$ cat src/rtl/dest_router_pkg.sv
// Shared constants and FSM encoding for the destination router.
package dest_router_pkg;

    localparam int WORD_SIZE = 10;
    localparam int DEST_W    = 2;
    localparam int NUM_DEST  = 1 << DEST_W;

    typedef enum logic [1:0] {
        IDLE  = 2'd0,
        FETCH = 2'd1,
        HOLD  = 2'd2
    } state_t;

endpackage

$ cat src/rtl/dest_decoder.sv
// Binary destination field to one-hot port select.
module dest_decoder #(
    parameter int DEST_W   = dest_router_pkg::DEST_W,
    parameter int NUM_DEST = dest_router_pkg::NUM_DEST
) (
    input  logic [DEST_W-1:0]   sel,
    output logic [NUM_DEST-1:0] onehot
);
    import dest_router_pkg::*;

    // Set exactly one bit for the selected destination.
    always_comb begin
        // NOTE: assign a default before any conditional write so no latch is inferred.
        onehot      = '0;
        onehot[sel] = 1'b1;
    end

endmodule

$ cat src/rtl/dest_router.sv
// Pops words from an upstream FIFO and writes each one to the destination
// named by its top DEST_W bits. A blocked head word parks in HOLD and stalls
// all routing until its destination drains (strict in-order delivery).
module dest_router #(
    parameter int WORD_SIZE = dest_router_pkg::WORD_SIZE,
    parameter int DEST_W    = dest_router_pkg::DEST_W,
    parameter int NUM_DEST  = dest_router_pkg::NUM_DEST
) (
    input  logic                 clk,
    input  logic                 reset_L,
    input  logic                 enable,
    input  logic                 fifo_empty,
    input  logic [WORD_SIZE-1:0] fifo_data_out,
    output logic                 fifo_rd,
    input  logic [NUM_DEST-1:0]  dst_almost_full,
    output logic [NUM_DEST-1:0]  dst_wr,
    output logic [WORD_SIZE-1:0] dst_data,
    output logic [7:0]           pkt_count,
    output logic                 busy
);
    import dest_router_pkg::*;

    state_t               state;
    state_t               state_nxt;
    logic [WORD_SIZE-1:0] hold_word;
    logic [WORD_SIZE-1:0] route_word;
    logic [NUM_DEST-1:0]  dest_onehot;
    logic                 blocked;
    logic                 deliver;
    logic                 can_fetch;

    // A pop is only legal with data present, fetching enabled and reset released.
    assign can_fetch = reset_L & enable & ~fifo_empty;

    // In FETCH the word is live on the FIFO read port; in HOLD it comes from the hold register.
    assign route_word = (state == HOLD) ? hold_word : fifo_data_out;

    dest_decoder #(
        .DEST_W   (DEST_W),
        .NUM_DEST (NUM_DEST)
    ) u_dest_decoder (
        .sel    (route_word[WORD_SIZE-1 -: DEST_W]),
        .onehot (dest_onehot)
    );

    assign blocked = |(dest_onehot & dst_almost_full);
    assign busy    = (state != IDLE);

    // Next-state, pop request and delivery decision.
    always_comb begin
        state_nxt = state;
        fifo_rd   = 1'b0;
        deliver   = 1'b0;
        unique case (state)
            IDLE: begin
                fifo_rd = can_fetch;
                if (can_fetch) state_nxt = FETCH;
            end
            FETCH: begin
                if (blocked) begin
                    state_nxt = HOLD;
                end else begin
                    deliver   = 1'b1;
                    fifo_rd   = can_fetch;
                    state_nxt = can_fetch ? FETCH : IDLE;
                end
            end
            HOLD: begin
                if (!blocked) begin
                    deliver   = 1'b1;
                    state_nxt = IDLE;
                end
            end
            default: state_nxt = IDLE;
        endcase
    end

    // State register.
    always_ff @(posedge clk) begin
        // NOTE: sequential state always uses non-blocking assignments.
        if (!reset_L) state <= IDLE;
        else          state <= state_nxt;
    end

    // Capture the fetched word so it survives a stall in HOLD.
    always_ff @(posedge clk) begin
        // NOTE: this single data register is reset on purpose so a discarded word never lingers.
        if (!reset_L)            hold_word <= '0;
        else if (state == FETCH) hold_word <= fifo_data_out;
    end

    // Registered write strobe and data; data holds between writes.
    always_ff @(posedge clk) begin
        if (!reset_L) begin
            dst_wr   <= '0;
            dst_data <= '0;
        end else begin
            dst_wr <= deliver ? dest_onehot : '0;
            if (deliver) dst_data <= route_word;
        end
    end

    // Count each cycle that carries a write strobe; wraps naturally at 8 bits.
    always_ff @(posedge clk) begin
        if (!reset_L)     pkt_count <= '0;
        else if (|dst_wr) pkt_count <= pkt_count + 8'd1;
    end

endmodule

$ cat config.mk
export PLATFORM = ihp-sg13g2
export DESIGN_NAME = dest_router
export DESIGN_NICKNAME = d
export VERILOG_FILES = /design/src/rtl/dest_router_pkg.sv /design/src/rtl/dest_decoder.sv /design/src/rtl/dest_router.sv
export SDC_FILE = /design/constraint.sdc
export NUM_CORES = 1
export LEC_CHECK = 0
export BUFFER_PORTS_ARGS = -buffer_cell sg13g2_buf_2
export CORE_MARGIN = 24
export CORE_UTILIZATION = 39
export CTS_CLUSTER_SIZE = 4
export DETAILED_ROUTE_END_ITERATION = 10
export PLACE_DENSITY_LB_ADDON = 0.1
export SKIP_CTS_REPAIR_TIMING = 1
export SLEW_MARGIN = 20
export SYNTH_ARGS = -nofsm -noshare
export SYNTH_HDL_FRONTEND = slang
export SYNTH_HIERARCHICAL = 1
export SYNTH_SLANG_ARGS = --single-unit
$ cat constraint.sdc
create_clock -name clk -period 1.5 [get_ports clk]
set_input_delay 0.3 -clock clk [delete_from_list [all_inputs] [get_ports clk]]
set_output_delay 0.3 -clock clk [all_outputs]
set_load 0.03 [all_outputs]
# --- Word level (Yosys, flattened, before mapping) ---
# Index checks and enable logic that the tools add are counted.
totals:
  register_bits: 34
  input_bits: 18
  word_cells: 36
classes:
  add_sub_neg: 1
  n_lt_le_gt_ge: 2
  eq_ne: 4
  muxes: 12
  bitwise: 4
  reduce_logical: 8
ops:
  columns: ["op", "n"]
  rows:
  - ["two-way mux 10 bit", 1]
  - ["adder 8 x 1 -> 8 bit (second input constant)", 1]
  - ["OR reduction 4 bit", 2]
  - ["two-way mux 2 bit", 3]
  - ["one-hot mux 2 bit (3 select lines)", 1]
  - ["two-way mux 1 bit", 5]
  - ["bitwise AND 4 bit", 1]
  - ["inequality test 2 bit (second input constant)", 2]
  - ["AND reduction 2 bit", 2]
  - ["< comparator 2 x 3 -> 1 bit (second input constant)", 1]
  - ["bitwise AND 1 bit", 2]
  - ["demux 1 bit (select 2 bit)", 1]
  - ["== test 2 x 1 -> 1 bit (second input constant)", 1]
  - ["== test 2 bit (second input constant)", 1]
  - [">= comparator 2 x 1 -> 1 bit (second input constant)", 1]
  - ["zero test 2 bit", 1]
  - ["one-hot mux 1 bit (2 select lines)", 1]
  - ["nonzero test 2 bit", 1]
  - ["OR reduction 2 bit", 1]
  - ["logical AND 1 bit", 1]
  - ["inverter 1 bit", 1]

# --- Longest topological paths before layout ---
# Gate-level depths: netlist (run 1).
logic_depth:
  word_depth: 11
  ltp_mapped: 9

# --- By module ---
# The synthesis (run 1) kept the hierarchy.
by_module_without_submodules:
  columns: ["mod", "n_inst", "cells_each", "area_per_inst_um2"]
  rows:
  - ["dest_router", 1, 165, 2899.3]
  - ["dest_decoder", 1, 4, 34.5]

# --- Worst setup path after synthesis (run 1) ---
# No wires, ideal clock.
synth_timing:
  path_kind: "flip-flop to output port"
  start: "register state[1]"
  end: "output port fifo_rd"
  t_arrival_ns: 1.185
  required_time_ns: 1.200
  setup_slack_ns: 0.015
  path_stages_with_launch: 8
  path_cell_list: "dfrbpq_1 nor2b_2 buf_2 mux2_1 nor2b_1 a22oi_1 nand2_1 a21oi_1"
synth_via:
  elab_chain_len: 10
  elab_cells_between_ends: 13
synth_rtl:
  columns: ["item", "line", "text"]
  rows:
  - ["start: declaration", "dest_router.sv:23", "state_t state;"]
  - ["start signal: assignment", "dest_router.sv:82", "else state <= state_nxt;"]
  - ["== test 2 bit *", "dest_router.sv:36", "assign route_word = (state == HOLD) ? hold_word : fifo_data_out;"]
  - ["two-way mux 10 bit *", "dest_router.sv:36", null]
  - ["via route_word[8]", "dest_router.sv:26", "logic [WORD_SIZE-1:0] route_word;"]
  - ["< comparator 2 x 3 -> 1 bit (not written as such) or >= comparator 2 x 1 -> 1 bit (tied branches)", "dest_decoder.sv:15", "onehot[sel] = 1'b1;"]
  - ["logical AND 1 bit (not written as such)", "dest_decoder.sv:15", null]
  - ["two-way mux 1 bit (not written as such)", "dest_decoder.sv:15", null]
  - ["demux 1 bit (select 2 bit) *", "dest_decoder.sv:15", null]
  - ["via dest_onehot[1]", "dest_router.sv:27", "logic [NUM_DEST-1:0] dest_onehot;"]
  - ["bitwise AND 4 bit *", "dest_router.sv:46", "assign blocked = |(dest_onehot & dst_almost_full);"]
  - ["OR reduction 4 bit *", "dest_router.sv:46", null]
  - ["two-way mux 1 bit *", "dest_router.sv:60", "if (blocked) begin"]
  - ["one-hot mux 1 bit (2 select lines) *", "dest_router.sv:54", "unique case (state)"]
  - ["end: declaration", "dest_router.sv:14", "output logic fifo_rd,"]
# Mark *: on every way through the listed nets, which the timed path passes. The rest lies on a longest branch.

# --- Worst setup path in the final report (run 1) ---
# Same ends and word-level chain as after synthesis.

==> results of run 1 <==
-- worst max-delay path, delay by kind of cell (launching register included) --
kind	cells	cell delay, ns
muxes	1	0.21
DFF	1	0.20
and+or+nand+nor	3	0.34
AOI/OAI and AO/OA	2	0.22
buffers and inverters	1	0.10
-- layout by cell type, fill, tap and decap left out, drive strengths merged --
cell type,count
nor2,11
xor2,2
nand2b,12
a221oi,10
o21ai,12
xnor2,5
nor3,2
and2,7
nor2b,4
dfrbpq,34
a21oi,12
nand2,23
and3,1
nand3,2
nor4,2
inv,19
nand4,2
or4,1
mux2,2
buf,67
or2,1
tiehi,34
a22oi,2
-- power breakdown --
group	switching, mW	internal [mW]
Combinational	0.0885	0.0589
Clock	0.213	0.231
Sequential	0.00996	1.26
Total	0.311	1.55
-- worst paths after layout --
kind,to,slack (ns),cells after the start
setup reg to reg,dst_data[5]$_SDFFE_PN0P_,0.01,9
hold / removal,hold_word[1]$_SDFFE_PN0P_,0.26,3
setup / recovery,fifo_rd,-0.09,7
hold reg to reg,hold_word[1]$_SDFFE_PN0P_,0.30,2
-- metrics by stage --
| step | cell area, µm² | cells |
|---|---|---|
| floorplan | 3170 | 202 |
| global placement | 3560 | 247 |
| detailed placement | 3560 | 247 |
| CTS | 3720 | 262 |
| global route | 3800 | 267 |
| finish | 3800 | 267 |
-- synth_stat cells, types with 4 or more instances --
library cell / n / area [µm²]
a21oi_1: 12 / 109
a221oi_1: 10 / 145
and2_1: 7 / 63.5
buf_1: 4 / 29.0
dfrbpq_1: 34 / 1670
inv_1: 13 / 70.8
nand2_1: 23 / 167
nand2b_1: 12 / 109
nor2_1: 11 / 79.8
o21ai_1: 12 / 109
xnor2_1: 5 / 72.6
-- sequential cells by signal, summed over array words and instances (netlist names) --
signal,flops
dst_wr,4
hold_word,10
pkt_count,8
state,2
dst_data,10
-- cell families after synthesis --
kind of cell	share of synthesized area (%)
AOI/OAI and AO/OA	13.1
xor gates and xnor gates	3.46
buffers and inverters	4.82
DFF	56.8
muxes	1.24
other	0.247
and+or+nand+nor	20.3
-- layout make-up --
| type | count | area [µm²] | area share, % |
|---|---|---|---|
| sequential | 34 | 1670 | 43.9 |
| multi-input combinational | 113 | 1130 | 29.8 |
| timing repair buffer | 58 | 517 | 13.6 |
| tie | 34 | 247 | 6.49 |
| clock buffer | 9 | 131 | 3.44 |
| inverter | 13 | 70.8 | 1.86 |
| clock inverter | 6 | 32.7 | 0.859 |
-- routing by layer --
| layer | wire (µm) | vias up | track usage (%) |
|---|---|---|---|
| Metal5 | 0 | - | 0 |
| Metal4 | 104 | 0 | 0 |
| Metal3 | 2180 | 15 | 6.28 |
| Metal2 | 3220 | 553 | 12.2 |
| Metal1 | - | 753 | - |
==> run metrics, run 1 <==
status finished, violations left; violated checks negative setup slack; DR vias/cell 4.95; CP startpoint kind flip-flop; Ports 42; Routed WL 5500 µm; setup TNS -0.0851 ns; Layout area overhead 29.6%; fmax about 630 MHz; peak supply drop 7580 µV; clock latency on the worst-skew pair 0.22 ns; Leak about 220 nW; vias in the first global route 1,341; number of tapcells 0; Worst setup startpoint state[1]$_SDFFE_PN0P_; post-layout util between 50% and 60%; Final #Nets 281; clk slew on worst S/H paths 0.04 ns; Final GP Congestion 0.511; Antenna Nets Post-Route 0; #FFs+latches synth 34; worst path cell trace nor2b_2 -> mux2_1 -> and2_1 -> a22oi_1 -> nand2_2 -> a21oi_2 -> buf_8; Crit path arrival time 1.29 ns; Worst path max stage delay 0.21 ns; Ys Warns 4; starting density of the core 40.8%; max-slew violation count 0; CTS tree built; Hold WS 0.256 ns; total grt overflow 0; dpl ws roughly 0.053 ns; DRT iter0 DRCs 76; fillers 445; crit end category primary output; Synth Cell Area 2930 µm²; clk_skew roughly 0.0026 ns; # DRC 0; Total Power 1.86 mW; Tot GR Track Use 4.44%; layout cell share with drive strength beyond 1 23.6%; Site Rows 22; Crit path required time ~1.2 ns; Core Area between 7000 and 8000 µm²; routed vias 1,321; minimum clock period between 1.5 and 2 ns; DIE AREA 18,200 µm²; CTS H-Tree Depth 3; clk buf depth 2; Setup-failing EPs final 1; sequential area share after synthesis 56.8%; r2r startpoint state[1]$_SDFFE_PN0P_; highest-delay cell along the critical path mux2_1; Primary FF master, synth dfrbpq_1; period utilization 106%; first-pass GRT wire length 8440 µm; Worst Tran Pin Value 0.309 ns; # diodes 0; Hold Path Class in2reg; clock root cell buf_4; drt wl/cell between 20 and 25 µm; largest net degree at the start of global routing 9; kind of critical path reg2out; RSZ-0062 raised after global routing yes; Pre-Repair DR Iteration Count 4; CP max FO 4; Sink Count 34; Max-Slew Margin vs Limit 87.7%; final hold vios 0; Num CTS Buffers 9; initial antenna violation count 0; Die Width 135 µm; Power Density 490 nW/µm²; Setup WS post-layout -0.0851 ns; DP HPWL 4350 µm; Cell variety after synth 26; I/O Buffers 41; max-fanout violation count 0; Avg Inst Size Synth 17.4 µm²; Die Ht approximately 130 µm; max_cap viols 0; Mapped Cells 169; Hold Crit Start fifo_data_out[1]
Power figures use the tool's default switching activity.
==> inputs of run 2 (changes only) <==
--- a/config.mk
+++ b/config.mk
@@ -5,11 +5,13 @@
 export SDC_FILE = /design/constraint.sdc
 export NUM_CORES = 1
 export LEC_CHECK = 0
+export ABC_AREA = 1
 export BUFFER_PORTS_ARGS = -buffer_cell sg13g2_buf_2
 export CORE_MARGIN = 24
 export CORE_UTILIZATION = 39
 export CTS_CLUSTER_SIZE = 4
 export DETAILED_ROUTE_END_ITERATION = 10
+export GPL_TIMING_DRIVEN = 0
 export PLACE_DENSITY_LB_ADDON = 0.1
 export SKIP_CTS_REPAIR_TIMING = 1
 export SLEW_MARGIN = 20
==> run metrics, run 2 <==
status finished, violations left; violated checks negative setup slack; peak supply drop 3760 µV; Setup-failing EPs final 9; Synth area leaders dfrbpq_1 (54%), nor2_2 (7.0%), a21oi_1 (6.5%); Total Power 1.89 mW; Gate power share between 8 and 9%; Pint 1.56 mW; I/O Buffers slightly above 40; first-pass GRT wire length 9130 µm; most common cell in the netlist dfrbpq_1; Worst Tran Pin Value ~0.25 ns; # diodes 0; Synth Cell Area 3090 µm²; max_cap viols 0; #FFs+latches synth 34; dpl ws -0.330 ns; Antenna Nets Post-Route 0; Num CTS Buffers 9; Buf+Inv Stages, Crit Path 7; delay-heaviest family, CP buffers and inverters; DR vias/cell 4.76; Switching Fraction 17.4%; post-synth top area share 53.8%; setup TNS -0.582 ns; dominant cell type by area after synthesis dfrbpq_1; largest net degree at the start of global routing 9; DP HPWL 4650 µm; Crit path required time 1.20 ns; Die Width between 100 and 150 µm; worst path cell trace inv_4 -> nand2_2 -> buf_8 -> buf_16 -> o21ai_1 -> inv_2 -> nand2_2 -> inv_2 -> inv_2 -> o21ai_1 -> nor2_2 -> nand2_2 -> a21oi_2 -> buf_8; Hold Path Class in2reg; Crit path arrival time 1.42 ns; CP max FO 5; post-layout util 56.2%; Primary FF master, synth dfrbpq_1; most frequent cells in the layout buf_2 (41), tiehi (34), dfrbpq_1 (32); crit end category primary output; Avg Inst Size Synth 15.9 µm²; max-slew violation count 0; clk buf depth 2; sequential area share after synthesis 53.8%; layout cell share with drive strength beyond 1 35.4%; total grt overflow 0; vias in the first global route 1,477; Mapped Cells between 150 and 200; clk_skew 0.00859 ns; Pre-Repair DR Iteration Count 4; Routed WL between 5000 and 6000 µm; Synth top cells by count dfrbpq_1 (34), a21oi_1 (22), nor2_1 (22), inv_1 (20), nor2_2 (20); highest-delay cell along the critical path dfrbpq_2; Core Area around 7400 µm²; Site Rows 22; Die Ht 137 µm; clock share of power 24.0%; clock root cell buf_4; clk slew on worst S/H paths approximately 0.050 ns; Setup WS post-layout -0.219 ns; period utilization 115%; final hold vios 0; DIE AREA 18,800 µm²; max-fanout violation count 0; Cell variety after synth 22; sequential share of power around two thirds; DP Area between 3000 and 4000 µm²; kind of critical path reg2out; Final GP Congestion 0.479; fmax 582 MHz; CTS tree built; CP startpoint kind flip-flop; Hold WS 0.264 ns; most common cell after layout, fill and taps aside buf_2; initial antenna violation count 0; Max-Slew Margin vs Limit 90.0%; Ys Warns 4; Tot GR Track Use 4.43%; Regs by FF count dst_data: 10 flops, hold_word: 10 flops, pkt_count: 8 flops; fillers approximately 450; Layout area overhead 34.1%; # DRC 0; clock latency on the worst-skew pair 0.23 ns; RSZ-0062 raised after global routing yes; Switch Pwr around 330 µW; Ports 42; DRT iter0 DRCs between 50 and 60; placed cell count 277; fin cells around 300; routed vias 1,439; minimum clock period about 1.7 ns; Power Density 455 nW/µm²; post-route cell area 4150 µm²; starting density of the core between 40% and 50%; drt wl/cell 19.5 µm; number of tapcells 0; Sink Count 34; Final #Nets 316; Leak 216 nW; Worst path max stage delay 0.19 ns; CTS H-Tree Depth 3
==> run 2: worst paths after layout <==
| path | from | to | slack [ns] | cells past startpoint |
|---|---|---|---|---|
| worst max-delay path | state[0]$_SDFFE_PN0P_ | fifo_rd | -0.22 | 14 |
| worst min-delay path | fifo_data_out[9] | hold_word[9]$_SDFFE_PN0P_ | 0.26 | 3 |
| worst max register to register | state[0]$_SDFFE_PN0P_ | dst_data[5]$_SDFFE_PN0P_ | -0.06 | 18 |
| worst min register to register | dst_data[9]$_SDFFE_PN0P_ | dst_data[9]$_SDFFE_PN0P_ | 0.29 | 2 |
==> run 2: cell type report <==
cell class / instances / area (µm²) / area share, %
Multi-Input combinational cell: 127 / 1200 / 28.9
Inverter: 25 / 158 / 3.81
Clock buffer: 9 / 131 / 3.15
Clock inverter: 6 / 32.7 / 0.787
Timing Repair Buffer: 59 / 604 / 14.6
Tie cell: 34 / 247 / 5.95
Sequential cell: 34 / 1670 / 40.2
Buffer: 8 / 107 / 2.58
==> run 2: power by group through the flow <==
| stage | Sequential, mW | Clock [mW] | Combinational [mW] |
|---|---|---|---|
| after global routing | 1.27 | 0.510 | 0.188 |
| final | 1.27 | 0.453 | 0.167 |
| after floorplan | 1.29 | 0 | 0.0862 |
| after global placement | 1.28 | 0 | 0.142 |
| after detailed placement | 1.28 | 0 | 0.148 |
| after CTS | 1.27 | 0.470 | 0.149 |
==> run 2: routing by layer <==
layer   GRT usage [%]  wire length [µm]  vias up
Metal5              0                 0        -
Metal2           11.2              3280      610
Metal3           7.00              2600       10
Metal4              0                25        0
Metal1              -                 -      819
==> run 2: worst reg2reg max path, stage by stage (launching register included) <==
cell and delay [ns]:
dfrbpq_2 0.19, inv_4 0.03, nand2_2 0.09, buf_8 0.11, buf_16 0.07, o21ai_1 0.11, inv_2 0.08, nand2_2 0.04
inv_2 0.03, inv_2 0.03, o21ai_1 0.07, nor2_2 0.09, buf_1 0.10, nand2_2 0.06, buf_4 0.10, buf_8 0.09
nor2_2 0.05, a21oi_2 0.03, nor2_2 0.05
==> run 2: logic make-up after synthesis <==
| kind of cell | Yosys count | synth area share (%) |
|---|---|---|
| other | 1 | 0.235 |
| flip-flops | 34 | 53.8 |
| AO/OA/AOI/OAI | 48 | 15.5 |
| AND/OR/NAND/NOR | 79 | 23.0 |
| buffers and inverters | 33 | 7.45 |
==> inputs of run 3 (changes only) <==
--- a/config.mk
+++ b/config.mk
@@ -12,7 +12,7 @@
 export CTS_CLUSTER_SIZE = 4
 export DETAILED_ROUTE_END_ITERATION = 10
 export GPL_TIMING_DRIVEN = 0
-export PLACE_DENSITY_LB_ADDON = 0.1
+export PLACE_DENSITY_LB_ADDON = 0.3
 export SKIP_CTS_REPAIR_TIMING = 1
 export SLEW_MARGIN = 20
 export SYNTH_ARGS = -nofsm -noshare
==> constraint.sdc (replaced) <==
create_clock -name clk -period 1.97 [get_ports clk]
set_input_delay 0.394 -clock clk [delete_from_list [all_inputs] [get_ports clk]]
set_output_delay 0.394 -clock clk [all_outputs]
set_load 0.03 [all_outputs]
==> run metrics, run 3 (synthesis results as in run 2) <==
status complete, no violations; number of tapcells 0; CP startpoint kind flip-flop; Die Ht 137 µm; Switch Pwr 252 µW; DIE AREA 18,800 µm²; first-pass GRT wire length 9060 µm; worst path cell trace inv_4 -> nand2_2 -> buf_8 -> buf_4 -> o21ai_1 -> inv_2 -> nand2_2 -> inv_2 -> inv_1 -> o21ai_1 -> nor2_2 -> nand2_2 -> a21oi_2 -> buf_8; r2r startpoint state[0]$_SDFFE_PN0P_; minimum clock period about 1.8 ns; final hold vios 0; clk_skew roughly 0.0055 ns; DRT iter0 DRCs 83; fmax 548 MHz; Power Density 356 nW/µm²; worst hold endpoint dst_data[9]$_SDFFE_PN0P_; Setup-failing EPs final 0; Final #Nets 311; Max-Slew Margin vs Limit between 80% and 90%; kind of critical path reg2out; Num CTS Buffers 9; largest net degree at the start of global routing 9; Antenna Nets Post-Route 0; peak supply drop 2410 µV; Die Width 137 µm; most used cell, CP nand2_2; clock share of power 24.3%; DP Area 3760 µm²; starting density of the core 41.9%; hold path depth 2; post-route cell area a little over 4000 µm²; Crit path arrival time 1.43 ns; I/O Buffers 41; CP max FO 8; Worst path max stage delay 0.19 ns; Gate power share 8.3%; Regs by FF count dst_data: 10 flops, hold_word: 10 flops, pkt_count: 8 flops; clock root cell buf_4; dpl ws 0.165 ns; layout cell share with drive strength beyond 1 35.0%; Worst setup startpoint state[0]$_SDFFE_PN0P_; sequential share of power 67.4%; fin cells 297; Core Area 7380 µm²; # DRC 0; most common cell after layout, fill and taps aside buf_2; crit end category primary output; Pre-Repair DR Iteration Count 4; max-slew violation count 0; clk buf depth 2; Sink Count 34; Pint approximately 1.2 mW; # diodes 0; total grt overflow 0; vias in the first global route 1,476; clock latency on the worst-skew pair ~0.22 ns; Worst Tran Pin Value roughly 0.26 ns; Setup WS post-layout 0.144 ns; Site Rows 22; clk slew on worst S/H paths ~0.04 ns; routed vias 1,429; R2R Setup Slk 0.23 ns; Buf+Inv Stages, Crit Path 7; Leak 226 nW; delay-heaviest family, CP buffers and inverters; Routed WL 5870 µm; worst r2r dst dst_data[0]$_SDFFE_PN0P_; highest-delay cell along the critical path dfrbpq_2; Final GP Congestion 0.465; most frequent cells in the layout buf_2 (42), tiehi (34), dfrbpq_1 (32); placed cell count 277; FF-to-FF path depth 19; max-fanout violation count 0; Switching Fraction 17.6%; Total Power ~1.4 mW; Layout area overhead 30.0%; period utilization between 90 and 100%; Ports 42; Hold Path Class reg2reg; Hold WS 0.288 ns; DR vias/cell 4.81; initial antenna violation count 0; Crit path required time approximately 1.6 ns; Tot GR Track Use under 10%; max_cap viols 0; Hold Crit Start dst_data[9]$_SDFFE_PN0P_; DP HPWL 4680 µm; CTS tree built; CTS H-Tree Depth 3; drt wl/cell 19.8 µm
[run 3: per-stage QoR]
stage                     utilization, %   TNS, ns
after floorplan                        -         0
after global placement              50.2         0
after detailed placement            51.0         0
after CTS                           53.2   -0.0864
after global routing                54.5  -0.00269
final                               54.5         0
[run 3: final cells by class]
cell class                 instances  area (µm²)
sequential                        34        1670
multi-input combinational        127        1200
tie                               34         247
fill                             440        3360
inverter                          25         156
clock inverter                     6        32.7
timing repair buffer              54         495
buffer                             8        92.5
clock buffer                       9         131
[run 3: power by group through the flow]
stage / clock network [mW] / registers, mW / logic, mW
after floorplan: 0 / 0.984 / 0.0657
after global placement: 0 / 0.976 / 0.107
after detailed placement: 0 / 0.977 / 0.112
after CTS: 0.363 / 0.965 / 0.112
after global routing: 0.392 / 0.966 / 0.133
final: 0.348 / 0.966 / 0.119
[run 3: how the worst max path moves through the flow]
stage	endpoint	slack (ns)	depth (start not counted)
after global routing	fifo_rd	-0.003	14
after global placement	fifo_rd	0.27	13
final	fifo_rd	0.14	14
after CTS	fifo_rd	-0.09	13
after floorplan	fifo_rd	0.39	11
after detailed placement	dst_data[0]$_SDFFE_PN0P_	0.16	17
[run 3: worst register-to-register path: stages (launching register included)]
cell	delay, ns
dfrbpq_2	0.19
inv_4	0.03
nand2_2	0.07
buf_2	0.10
buf_4	0.10
nand2_1	0.04
o21ai_1	0.06
inv_2	0.07
nand2_2	0.06
inv_2	0.03
inv_1	0.03
o21ai_1	0.11
nor2_2	0.08
buf_1	0.09
nand2_2	0.05
buf_4	0.10
buf_1	0.22
nor2_2	0.07
a21oi_2	0.08
nor2_2	0.04
[run 3: metal layers]
metal / wire length, µm / up-vias / share of wire, % / global-route usage [%]
Metal5: 0 / - / 0 / 0
Metal1: - / 810 / - / -
Metal3: 2630 / 22 / 45 / 7.13
Metal2: 3160 / 597 / 54 / 10.6
Metal4: 77 / 0 / 1.3 / 0
